===== config.mk =====
export PLATFORM = asap7
export DESIGN_NAME = deg2bcd
export DESIGN_NICKNAME = d
export VERILOG_FILES = /design/src/rtl/deg_pkg.sv /design/src/rtl/bcd_add3.sv /design/src/rtl/deg2bcd.sv
export SDC_FILE = /design/constraint.sdc
export NUM_CORES = 1
export LEC_CHECK = 0
export BUFFER_PORTS_ARGS = -buffer_cell BUFx2_ASAP7_75t_R
export CAP_MARGIN = 20
export CORE_MARGIN = 1.2
export CORE_UTILIZATION = 50
export CORNER = BC
export CTS_BUF_LIST = BUFx2_ASAP7_75t_R BUFx4_ASAP7_75t_R BUFx8_ASAP7_75t_R
export CTS_CLUSTER_SIZE = 20
export DETAILED_ROUTE_END_ITERATION = 10
export MAX_ROUTING_LAYER = M5
export PLACE_DENSITY_LB_ADDON = 0.2
export SLEW_MARGIN = 20
export SYNTH_ARGS = -nofsm -noshare
export SYNTH_HDL_FRONTEND = slang
export SYNTH_HIERARCHICAL = 1
export SYNTH_MINIMUM_KEEP_SIZE = 0
export SYNTH_SLANG_ARGS = --single-unit

===== constraint.sdc =====
# times in ps, capacitances in fF
create_clock -name i_clk -period 590 [get_ports i_clk]
set_input_delay 29.5 -clock i_clk [delete_from_list [all_inputs] [get_ports i_clk]]
set_output_delay 29.5 -clock i_clk [all_outputs]
set_load 2 [all_outputs]

===== src/rtl/deg_pkg.sv =====
// deg_pkg: shared widths and FSM states for the degree display path.
// Revision 1.0
`default_nettype none

package deg_pkg;

   typedef enum logic [1:0] {
      IDLE = 2'd0,
      CAL  = 2'd1,
      END  = 2'd2
   } state_t;

   localparam int DEG_W      = 14;
   localparam int BCD_DIGITS = 5;
   localparam int BCD_W      = 4 * BCD_DIGITS;

endpackage

`default_nettype wire


===== src/rtl/bcd_add3.sv =====
// bcd_add3: double-dabble nibble correction, adds 3 when the digit is 5 or more.
// Revision 1.0
`default_nettype none

module bcd_add3 (
   input  logic [3:0] i_nib,
   output logic [3:0] o_nib
);

   // Largest input 9 maps to 12, so the 4-bit sum never wraps.
   always_comb begin
      o_nib = (i_nib >= 4'd5) ? (i_nib + 4'd3) : i_nib;
   end

endmodule

`default_nettype wire


===== src/rtl/deg2bcd.sv =====
// deg2bcd: iterative binary-to-BCD converter (one bit per clock) with leading-zero blank mask.
// Revision 1.0
`default_nettype none

module deg2bcd
   import deg_pkg::*;
#(
   parameter int DATA_W = DEG_W,
   parameter int DIGITS = BCD_DIGITS
) (
   input  logic                  i_clk,
   input  logic                  i_rst,
   input  logic                  i_start,
   input  logic [DATA_W-1:0]     i_deg,
   output logic [4*DIGITS-1:0]   o_bcd,
   output logic [DIGITS-1:0]     o_blank,
   output logic                  o_busy,
   output logic                  o_finished
);

   localparam int BCDW  = 4 * DIGITS;
   localparam int SHW   = BCDW + DATA_W;
   localparam int CNT_W = $clog2(DATA_W + 1);
   localparam logic [DIGITS-1:0] BLANK_RST = {{(DIGITS-1){1'b1}}, 1'b0};

   state_t              state_q, state_d;
   logic [SHW-1:0]      shift_q, shift_d;
   logic [CNT_W-1:0]    cnt_q, cnt_d;
   logic [BCDW-1:0]     bcd_q, bcd_d;
   logic [DIGITS-1:0]   blank_q, blank_d;
   logic                busy_q, busy_d;
   logic                finished_q, finished_d;

   logic [BCDW-1:0]     adj_bcd;
   logic [BCDW-1:0]     final_bcd;
   logic [DIGITS-1:0]   mask;
   logic                zero_run;

   generate
      for (genvar g = 0; g < DIGITS; g++) begin : g_add3
         bcd_add3 u_add3 (
            .i_nib (shift_q[DATA_W + 4*g +: 4]),
            .o_nib (adj_bcd[4*g +: 4])
         );
      end
   endgenerate

   assign final_bcd = shift_q[SHW-1:DATA_W];

   // A digit blanks while it and every digit above it is zero; digit 0 always shows.
   always_comb begin
      mask     = '0;
      zero_run = 1'b1;
      for (int n = DIGITS - 1; n >= 1; n--) begin
         zero_run = zero_run & (final_bcd[4*n +: 4] == 4'd0);
         mask[n]  = zero_run;
      end
   end

   always_comb begin
      state_d    = state_q;
      shift_d    = shift_q;
      cnt_d      = cnt_q;
      bcd_d      = bcd_q;
      blank_d    = blank_q;
      busy_d     = busy_q;
      finished_d = 1'b0;

      case (state_q)
         IDLE: begin
            if (i_start) begin
               shift_d = {{BCDW{1'b0}}, i_deg};
               cnt_d   = '0;
               busy_d  = 1'b1;
               state_d = CAL;
            end
         end
         CAL: begin
            if (cnt_q == CNT_W'(DATA_W)) begin
               bcd_d      = final_bcd;
               blank_d    = mask;
               finished_d = 1'b1;
               state_d    = END;
            end else begin
               shift_d = {adj_bcd, shift_q[DATA_W-1:0]} << 1;
               cnt_d   = cnt_q + CNT_W'(1);
            end
         end
         END: begin
            busy_d  = 1'b0;
            state_d = IDLE;
         end
         default: begin
            busy_d  = 1'b0;
            state_d = IDLE;
         end
      endcase
   end

   always_ff @(posedge i_clk or negedge i_rst) begin
      if (!i_rst) begin
         state_q    <= IDLE;
         shift_q    <= '0;
         cnt_q      <= '0;
         bcd_q      <= '0;
         blank_q    <= BLANK_RST;
         busy_q     <= 1'b0;
         finished_q <= 1'b0;
      end else begin
         state_q    <= state_d;
         shift_q    <= shift_d;
         cnt_q      <= cnt_d;
         bcd_q      <= bcd_d;
         blank_q    <= blank_d;
         busy_q     <= busy_d;
         finished_q <= finished_d;
      end
   end

   assign o_bcd      = bcd_q;
   assign o_blank    = blank_q;
   assign o_busy     = busy_q;
   assign o_finished = finished_q;

endmodule

`default_nettype wire


==> results of run 1 <==
[power by group through the flow]
stage	clock [mW]	sequential [mW]	combinational, mW
2_1_floorplan	0	0.315	0.482
3_3_place_gp	0	0.322	0.532
3_5_place_dp	0	0.323	0.540
4_1_cts	0.103	0.318	0.542
5_1_grt	0.108	0.322	0.567
6_report	0.101	0.317	0.539
[metrics by stage]
stage | setup WS, ps | total power, mW | hold WS [ps] | std cells
final | 252 | 0.958 | 6.00 | 586
after global placement | 261 | 0.854 | 38.0 | 569
after CTS | 251 | 0.963 | 4.37 | 586
after global routing | 237 | 0.997 | 2.10 | 586
after floorplan | 388 | 0.797 | 3.71 | 475
after detailed placement | 258 | 0.864 | 38.6 | 569
[metal layers]
metal  wire length (microns)  global-route usage  vias to the layer above
M1                         -                   -                     1466
M2                       360               0.157                     2050
M3                       477               0.151                      175
M4                        69              0.0181                       28
M5                        25              0.0243                        0
M6                         0                   -                        0
M7                         0                   -                        -
[critical path, stage by stage (launching register included)]
cell         delay (ps)
DFFASRHQNx1          61
OR2x2                27
OR3x1                95
NAND2x1             105
AO22x1               27
[registers in the layout, indices dropped and copies added (netlist names)]
register and count:
o_busy 1, cnt_q 4, shift_q 34, o_bcd 20, state_q 2, o_blank 4
o_finished 1
[layout make-up]
class,count,area share
Sequential cell,66,0.401
Multi-Input combinational cell,243,0.390
Inverter,75,0.0543
Timing Repair Buffer,43,0.0503
Tie cell,67,0.0470
Tap cell,76,0.0356
Clock buffer,14,0.0197
Clock inverter,2,0.00211
[worst max path at each step]
| stage | from | endpoint | slack, ps | depth (start not counted) |
|---|---|---|---|---|
| after floorplan | cnt_q[1] | o_blank[1] | 388 | 5 |
| after global placement | cnt_q[1] | shift_q[0] | 261 | 4 |
| after detailed placement | cnt_q[1] | shift_q[0] | 258 | 4 |
| after CTS | cnt_q[1] | shift_q[0] | 251 | 4 |
| after global routing | cnt_q[1] | shift_q[0] | 237 | 4 |
| final | cnt_q[1] | shift_q[0] | 252 | 4 |
[layout by cell type, fill, tap and decap left out]
cell type / n
INVx3: 2
AND5x1: 3
OR4x1: 1
INVx2: 6
AND4x1: 2
NOR2x1: 15
AOI211x1: 13
OA21x2: 27
TIEHIx1: 66
OR5x2: 1
AO22x2: 1
AND3x1: 33
NAND2x1: 24
NAND3x1: 1
AND2x2: 24
OR3x1: 2
TIELOx1: 1
OR2x2: 2
AO21x1: 57
INVx1: 69
AO21x2: 6
OAI21x1: 8
AO22x1: 1
OA211x2: 11
BUFx2: 55
AOI21x1: 7
DFFASRHQNx1: 66
BUFx8: 2
XOR2x2: 4
[repair_timing]
item / in CTS / in global routing
hold buffers: 1 / 0
setup endpoints to repair: 0 / 0
endpoints found under the hold margin: 1 / 0
setup buffers: 0 / 0
==> results.py, run 1 <==
metrics = {
    "detailed_routing": {
        "drtIter0Drc": 88,
        "antenna_left": 0,
        "wirelength_microns": 932,
        "drc": 0,
        "vias": 3719,
        "viasPerCell": 6.35,
        "wl_per_cell_microns": 1.59,
        "dr.pass1.iters": 3,
    },
    "sta": {
        "relSlewSlack": 0.258,
        "finalCritPeriodShare": 0.573,
        "skew_ps": 4.52,
        "grt_setup_unrepaired": "false",
        "fin_crit_ps": 338,
        "fmax_mhz": 2960,
        "setup_viol": 0,
        "worst_pin_slew_ps": 237,
        "maxSlewViolCount": 0,
        "finalHoldViolCount": 0,
        "tns_ps": 0,
    },
    "global_routing": {
        "gr-total-overflow": 0,
        "grt_usage": 0.0936,
        "grt_pass1_wl_microns": 1560,
        "grt_max_degree": 67,
        "grt_pass1_vias": 3563,
    },
    "power": {
        "pwr-share-clk": 0.106,
        "p_leak_nw": 29.0,
        "ir_drop_mv": 4.28,
        "pwr-share-comb": 0.563,
        "intPower_mw": 0.578,
        "pwr_density_cell_nw_per_um2": 15400,
        "pwr-share-seq": 0.331,
        "p_sw_frac": 0.396,
        "p_switching_mw": 0.380,
    },
    "clocking": {
        "cts.sinks": 66,
        "htreeDepth": 3,
        "clk_path_buf_depth": 2,
        "cts_buffers": 9,
        "cts_root_buffer": "BUFx2",
        "cts_resized": 0,
        "path_clk_slew_ps": 25,
        "tritoncts": "built",
        "clk_latency_ps": 46,
    },
    "die": {
        "core_sq_um": 106,
        "die_x_microns": 12.8,
        "initial_utilization": 0.513,
        "rows": 38,
        "io_pins": 44,
        "die_h_microns": 12.8,
        "dieArea_sq_um": 165,
    },
    "worst_setup_path": {
        "reg2regPathDepth": 4,
        "r2r_start": "cnt_q[1]",
        "cp_max_fo": 35,
        "crit_type": "flip-flop to flip-flop",
        "rr_endpoint": "shift_q[0]",
        "r2r_setup_slack_ps": 252,
        "cp_data_required_time_ps": 621,
        "arrival_ps": 369,
        "crit_path_end_kind": "flip-flop",
        "start_kind": "flip-flop",
    },
    "final_layout": {
        "seqCellArea_sq_um": 25.0,
        "nets": 522,
        "antenna_cells": 0,
        "fillers": 615,
        "fin_area_sq_um": 62.3,
        "multi_input_area_sq_um": 24.3,
        "drive_above_1_share": 0.276,
        "final_util": 0.586,
        "area_growth_pct": 14.2,
    },
    "synthesis": {
        "synth_warnings": 37,
        "synth_area_per_cell_sq_um": 0.133,
        "syn_area_sq_um": 54.6,
        "synth_cells": 410,
    },
    "placed_design": {
        "dpl_cell_area_sq_um": 60.9,
        "port_buffers": 42,
        "gp_congestion": 0.571,
        "dpl.hpwl_microns": 633,
    },
    "worst_hold_path": {
        "whs_path_depth": 3,
        "hp-class": "input port to flip-flop",
        "min_to": "shift_q[5]",
        "hold_path_startpoint": "i_deg[5]",
    },
    "outcome": {
        "status": "completed",
    },
    "flow_run": {
        "drv_cap": 0,
    },
}
No activity file was read; power rests on OpenSTA's default activity.
==> inputs of run 2 (changes only) <==
clock period = 330 ps   (was 590 ps; I/O delays follow)
==> run 2 against run 1 <==
  * Die area unchanged
  * Global-route usage up 0.23 points
  * Largest cell class unchanged
  * Clock power up 67%
  * Flip-flop and latch count unchanged
  * Sequential share of layout area down 1.0 points
  * Register-to-register slack worse by 170 ps
  * Cell area up 2.6%
  * Total power up 79%
  * Largest power group unchanged
==> results.py, run 2 (synthesis gave the netlist of run 1 again) <==
metrics = {
    "outcome": {
        "status": "completed",
    },
    "sta": {
        "worst_pin_slew_ps": 137,
        "layout_setup_ws_ps": 86.2,
        "grt_setup_unrepaired": "false",
        "finalHoldViolCount": 0,
        "maxSlewViolCount": 0,
        "finalCritPeriodShare": 0.739,
        "fin_crit_ps": 244,
        "skew_ps": 3.99,
        "relSlewSlack": 0.572,
        "tns_ps": 0,
        "fmax_mhz": 4100,
        "setup_viol": 0,
    },
    "worst_setup_path": {
        "r2r_start": "cnt_q[1]",
        "arrival_ps": 277,
        "crit_path_end_kind": "flip-flop",
        "crit_cells": 5,
        "critPathTopFamily": "simple AND/OR/NAND/NOR gates",
        "cp_max_fo": 25,
        "path_cells": "OR2x2 -> OR5x2 -> INVx3 -> BUFx3 -> OA21x2",
        "crit_buf_inv": 2,
        "cp_data_required_time_ps": 363,
        "critPathSlowestCell": "DFFASRHQNx1",
        "start_kind": "flip-flop",
        "slowest_delay_ps": 61,
        "crit_type": "flip-flop to flip-flop",
        "rr_endpoint": "o_bcd[2]",
        "endpoint": "o_bcd[2]",
        "reg2regPathDepth": 5,
        "critPathLaunch": "cnt_q[1]",
        "r2r_setup_slack_ps": 86,
    },
    "placed_design": {
        "dp_cells": 576,
        "gp_congestion": 0.587,
        "dpl.hpwl_microns": 668,
        "dpl_cell_area_sq_um": 61.5,
        "port_buffers": 42,
        "dp_slack_ps": 91.7,
    },
    "detailed_routing": {
        "wl_per_cell_microns": 1.56,
        "dr.pass1.iters": 4,
        "antenna_left": 0,
        "wirelength_microns": 950,
        "viasPerCell": 6.38,
        "drc": 0,
        "drtIter0Drc": 81,
        "vias": 3878,
    },
    "global_routing": {
        "grt_usage": 0.0959,
        "grt.busiest_layer": "M2",
        "grt_pass1_vias": 3581,
        "gr-total-overflow": 0,
        "grt_pass1_wl_microns": 1620,
        "m2_usage": 0.172,
        "grtUsagem4": 0.0164,
        "use_m3": 0.147,
        "grt_max_degree": 42,
    },
    "flow_run": {
        "drv_cap": 0,
    },
    "power": {
        "p_leak_nw": 30.3,
        "p_total_mw": 1.71,
        "pwr_density_cell_nw_per_um2": 26800,
        "ir_drop_mv": 8.10,
    },
    "clocking": {
        "tritoncts": "built",
        "clk_path_buf_depth": 2,
        "cts_resized": 0,
        "cts.sinks": 66,
        "postCtsSetupBuffers": 0,
        "cts_root_buffer": "BUFx2",
        "htreeDepth": 3,
        "path_clk_slew_ps": 25,
        "cts_buffers": 9,
        "clk_latency_ps": 46,
        "cts_hold_buffers": 16,
    },
    "final_layout": {
        "fin_area_sq_um": 63.9,
        "layout_common_cells": "INVx1 (69), BUFx2 (68), DFFASRHQNx1 (66), TIEHIx1 (66), AO21x1 (57)",
        "largest_reg_flops": 34,
        "largest-register": "shift_q",
        "area_growth_pct": 17.1,
        "antenna_cells": 0,
        "layout_commonest_cell": "INVx1",
        "fin_cells": 608,
        "nets": 544,
        "drive_above_1_share": 0.306,
    },
    "die": {
        "io_pins": 44,
        "rows": 38,
        "dieArea_sq_um": 165,
        "initial_utilization": 0.513,
        "die_h_microns": 12.8,
        "die_x_microns": 12.8,
        "core_sq_um": 106,
    },
    "worst_hold_path": {
        "hp-class": "input port to asynchronous set/reset pin",
    },
}
==> run 2: worst min-delay path by stage <==
stage	slack (ps)	from	endpoint	cells past startpoint
finish	2	i_rst	o_bcd[1]	2
global placement	33	i_deg[0]	shift_q[0]	2
floorplan	-9	i_rst	o_blank[1]	0
detailed placement	33	i_deg[0]	shift_q[0]	2
CTS	3	i_rst	o_bcd[0]	2
global route	1	i_deg[10]	shift_q[10]	4
==> run 2: layout make-up <==
| class | instances | area [sq um] |
|---|---|---|
| Fill cell | 639 | 42.5 |
| Sequential cell | 66 | 25.0 |
| Multi-Input combinational cell | 243 | 24.3 |
| Timing Repair Buffer | 65 | 4.84 |
| Inverter | 75 | 3.38 |
| Tie cell | 67 | 2.93 |
| Tap cell | 76 | 2.22 |
| Clock buffer | 11 | 0.904 |
| Clock inverter | 5 | 0.350 |
==> run 2: layer usage <==
metal  part of all wire  vias to the layer above  routed length (microns)
M7                    0                        -                        0
M6                    0                        0                        0
M5                0.029                        0                       28
M4                0.068                       28                       65
M3                 0.51                      177                      481
M2                 0.39                     2163                      374
M1                    -                     1510                        -
==> run 2: report_power, final <==
group | total (mW) | switching, mW | internal, mW
clock | 0.169 | 0.108 | 0.0607
sequential | 0.566 | 0.0899 | 0.476
combinational | 0.980 | 0.492 | 0.488
==> run 2: through the flow <==
stage                     hold WS, ps   util
final                            1.59  0.601
after global placement           32.7  0.578
after global routing             1.43  0.601
after CTS                        3.39  0.601
after floorplan                 -9.29      -
after detailed placement         33.0  0.578
==> inputs of run 3 (changes only) <==
clock period = 230 ps   (was 330 ps; I/O delays follow)
==> run 3 against run 2 <==
  * Critical path depth stayed put
  * Hold slack improved by 8.7 ps
  * Maximum frequency rose by 18%
  * Largest cell class unchanged
  * Setup slack lost 63 ps
  * Combinational power grew 47%
  * Total power rose by 45%
  * Flip-flop and latch count is the same
  * Highest routed layer unchanged
  * Global-route usage is 0.10 points higher
  * Critical path type unchanged
  * Sequential share of layout area shrank 1.2 points
  * Critical endpoint is now o_bcd[0]
==> results.py, run 3 (synthesis gave the netlist of run 1 again) <==
metrics = {
    "placed_design": {
        "dpl.hpwl_microns": 678,
        "dp_cells": 583,
        "port_buffers": 42,
        "gp_congestion": 0.574,
    },
    "die": {
        "core_sq_um": 106,
        "die_x_microns": 12.8,
        "die_h_microns": 12.8,
        "io_pins": 44,
        "initial_utilization": 0.513,
        "dieArea_sq_um": 165,
        "rows": 38,
    },
    "detailed_routing": {
        "wl_per_cell_microns": 1.54,
        "dr.pass1.iters": 3,
        "vias": 3937,
        "wl_m2_microns": 384,
        "wl_m3_microns": 490,
        "drtIter0Drc": 65,
        "wirelength_microns": 973,
        "viasPerCell": 6.22,
        "drc": 0,
        "route.m4.wl_microns": 73,
        "antenna_left": 0,
        "dr.max_layer_used": "M5",
    },
    "worst_setup_path": {
        "cp_max_fo": 20,
        "path_cells": "OR2x2 -> OR5x2 -> INVx3 -> BUFx3 -> OA21x2",
        "critPathLaunch": "cnt_q[2]",
        "arrival_ps": 240,
        "slowest_delay_ps": 56,
        "cp_data_required_time_ps": 262,
        "start_kind": "flip-flop",
        "crit_type": "flip-flop to flip-flop",
        "critPathSlowestCell": "DFFASRHQNx1",
        "crit_path_end_kind": "flip-flop",
        "r2r_start": "cnt_q[2]",
    },
    "sta": {
        "fin_crit_ps": 207,
        "skew_ps": 3.91,
        "worst_pin_slew_ps": 87.3,
        "finalHoldViolCount": 0,
        "setup_viol": 0,
        "maxSlewViolCount": 0,
        "grt_setup_unrepaired": "false",
        "fmax_mhz": 4830,
        "tns_ps": 0,
        "relSlewSlack": 0.727,
        "finalCritPeriodShare": 0.900,
    },
    "final_layout": {
        "drive_above_1_share": 0.338,
        "nets": 569,
        "final_util": 0.620,
        "largest-register": "shift_q",
        "largest_reg_flops": 34,
        "fillers": 619,
        "area_growth_pct": 20.7,
        "layout_common_cells": "BUFx2 (85), INVx1 (69), DFFASRHQNx1 (66), TIEHIx1 (66), AO21x1 (57)",
        "fin_cells": 633,
        "layout_commonest_cell": "BUFx2",
        "antenna_cells": 0,
    },
    "clocking": {
        "cts_buffers": 9,
        "tritoncts": "built",
        "cts_root_buffer": "BUFx2",
        "clk_latency_ps": 46,
        "clk_path_buf_depth": 2,
        "postCtsSetupBuffers": 0,
        "cts.sinks": 66,
        "cts_resized": 0,
        "cts_hold_buffers": 34,
        "htreeDepth": 3,
        "path_clk_slew_ps": 26,
    },
    "global_routing": {
        "grt_usage": 0.0969,
        "grt_pass1_vias": 3687,
        "grt_max_degree": 38,
        "gr-total-overflow": 0,
        "grt_pass1_wl_microns": 1630,
    },
    "power": {
        "pwr_density_cell_nw_per_um2": 37700,
        "p_leak_nw": 31.9,
        "ir_drop_mv": 12.1,
    },
    "worst_hold_path": {
        "hp-class": "input port to asynchronous set/reset pin",
    },
    "outcome": {
        "status": "completed",
    },
    "flow_run": {
        "drv_cap": 0,
    },
}
-- run 3: cell count changes in the layout (fill, tap and decap cells not counted), sizes merged --
cell	previous run	this run
BUF	76	99
INV	80	82
-- run 3: layout make-up --
class                           count  area, sq um  share of cell area
Clock buffer                        9        0.656             0.00996
Clock inverter                      7        0.539             0.00819
Inverter                           75         3.38              0.0513
Multi-Input combinational cell    243         24.3               0.368
Sequential cell                    66         25.0               0.380
Tap cell                           76         2.22              0.0336
Tie cell                           67         2.93              0.0445
Timing Repair Buffer               90         6.88               0.104
-- run 3: routing by layer --
metal,global-route usage,vias to the layer above
M7,-,-
M1,-,1560
M3,0.153,189
M6,-,0
M5,0.0236,0
M2,0.169,2157
M4,0.0169,31
-- run 3: power by group --
group | internal (mW) | switching [mW]
clock network | 0.0696 | 0.169
logic | 0.724 | 0.716
registers | 0.683 | 0.125
total | 1.48 | 1.01
-- run 3: through the flow --
step / hold WS (ps) / instance area (sq um) / total power [mW] / setup slack, ps
floorplan: -14.3 / 57.4 / 2.04 / 27.7
global route: 8.43 / 65.9 / 2.58 / 17.7
finish: 10.3 / 65.9 / 2.49 / 23.0
CTS: 9.48 / 65.9 / 2.50 / 24.2
global placement: 27.8 / 62.2 / 2.23 / 31.9
detailed placement: 27.8 / 62.2 / 2.25 / 28.9
-- run 3: worst paths after layout --
path / depth (start not counted) / slack (ps) / end
setup / recovery: 5 / 23 / o_bcd[0]
hold / removal: 5 / 10 / o_blank[1]
setup reg to reg: 5 / 23 / o_bcd[0]
hold reg to reg: 1 / 36 / shift_q[14]
max in group asynchronous: 5 / 183 / o_bcd[12]
min in group i_clk: 5 / 11 / shift_q[10]
-- run 3: worst max-delay path: cells and delay by family, from the launching register on --
kind | cells | cell delay (ps)
and+or+nand+nor | 2 | 72
DFF | 1 | 56
buffers and inverters | 2 | 39
AOI/OAI and AO/OA | 1 | 22
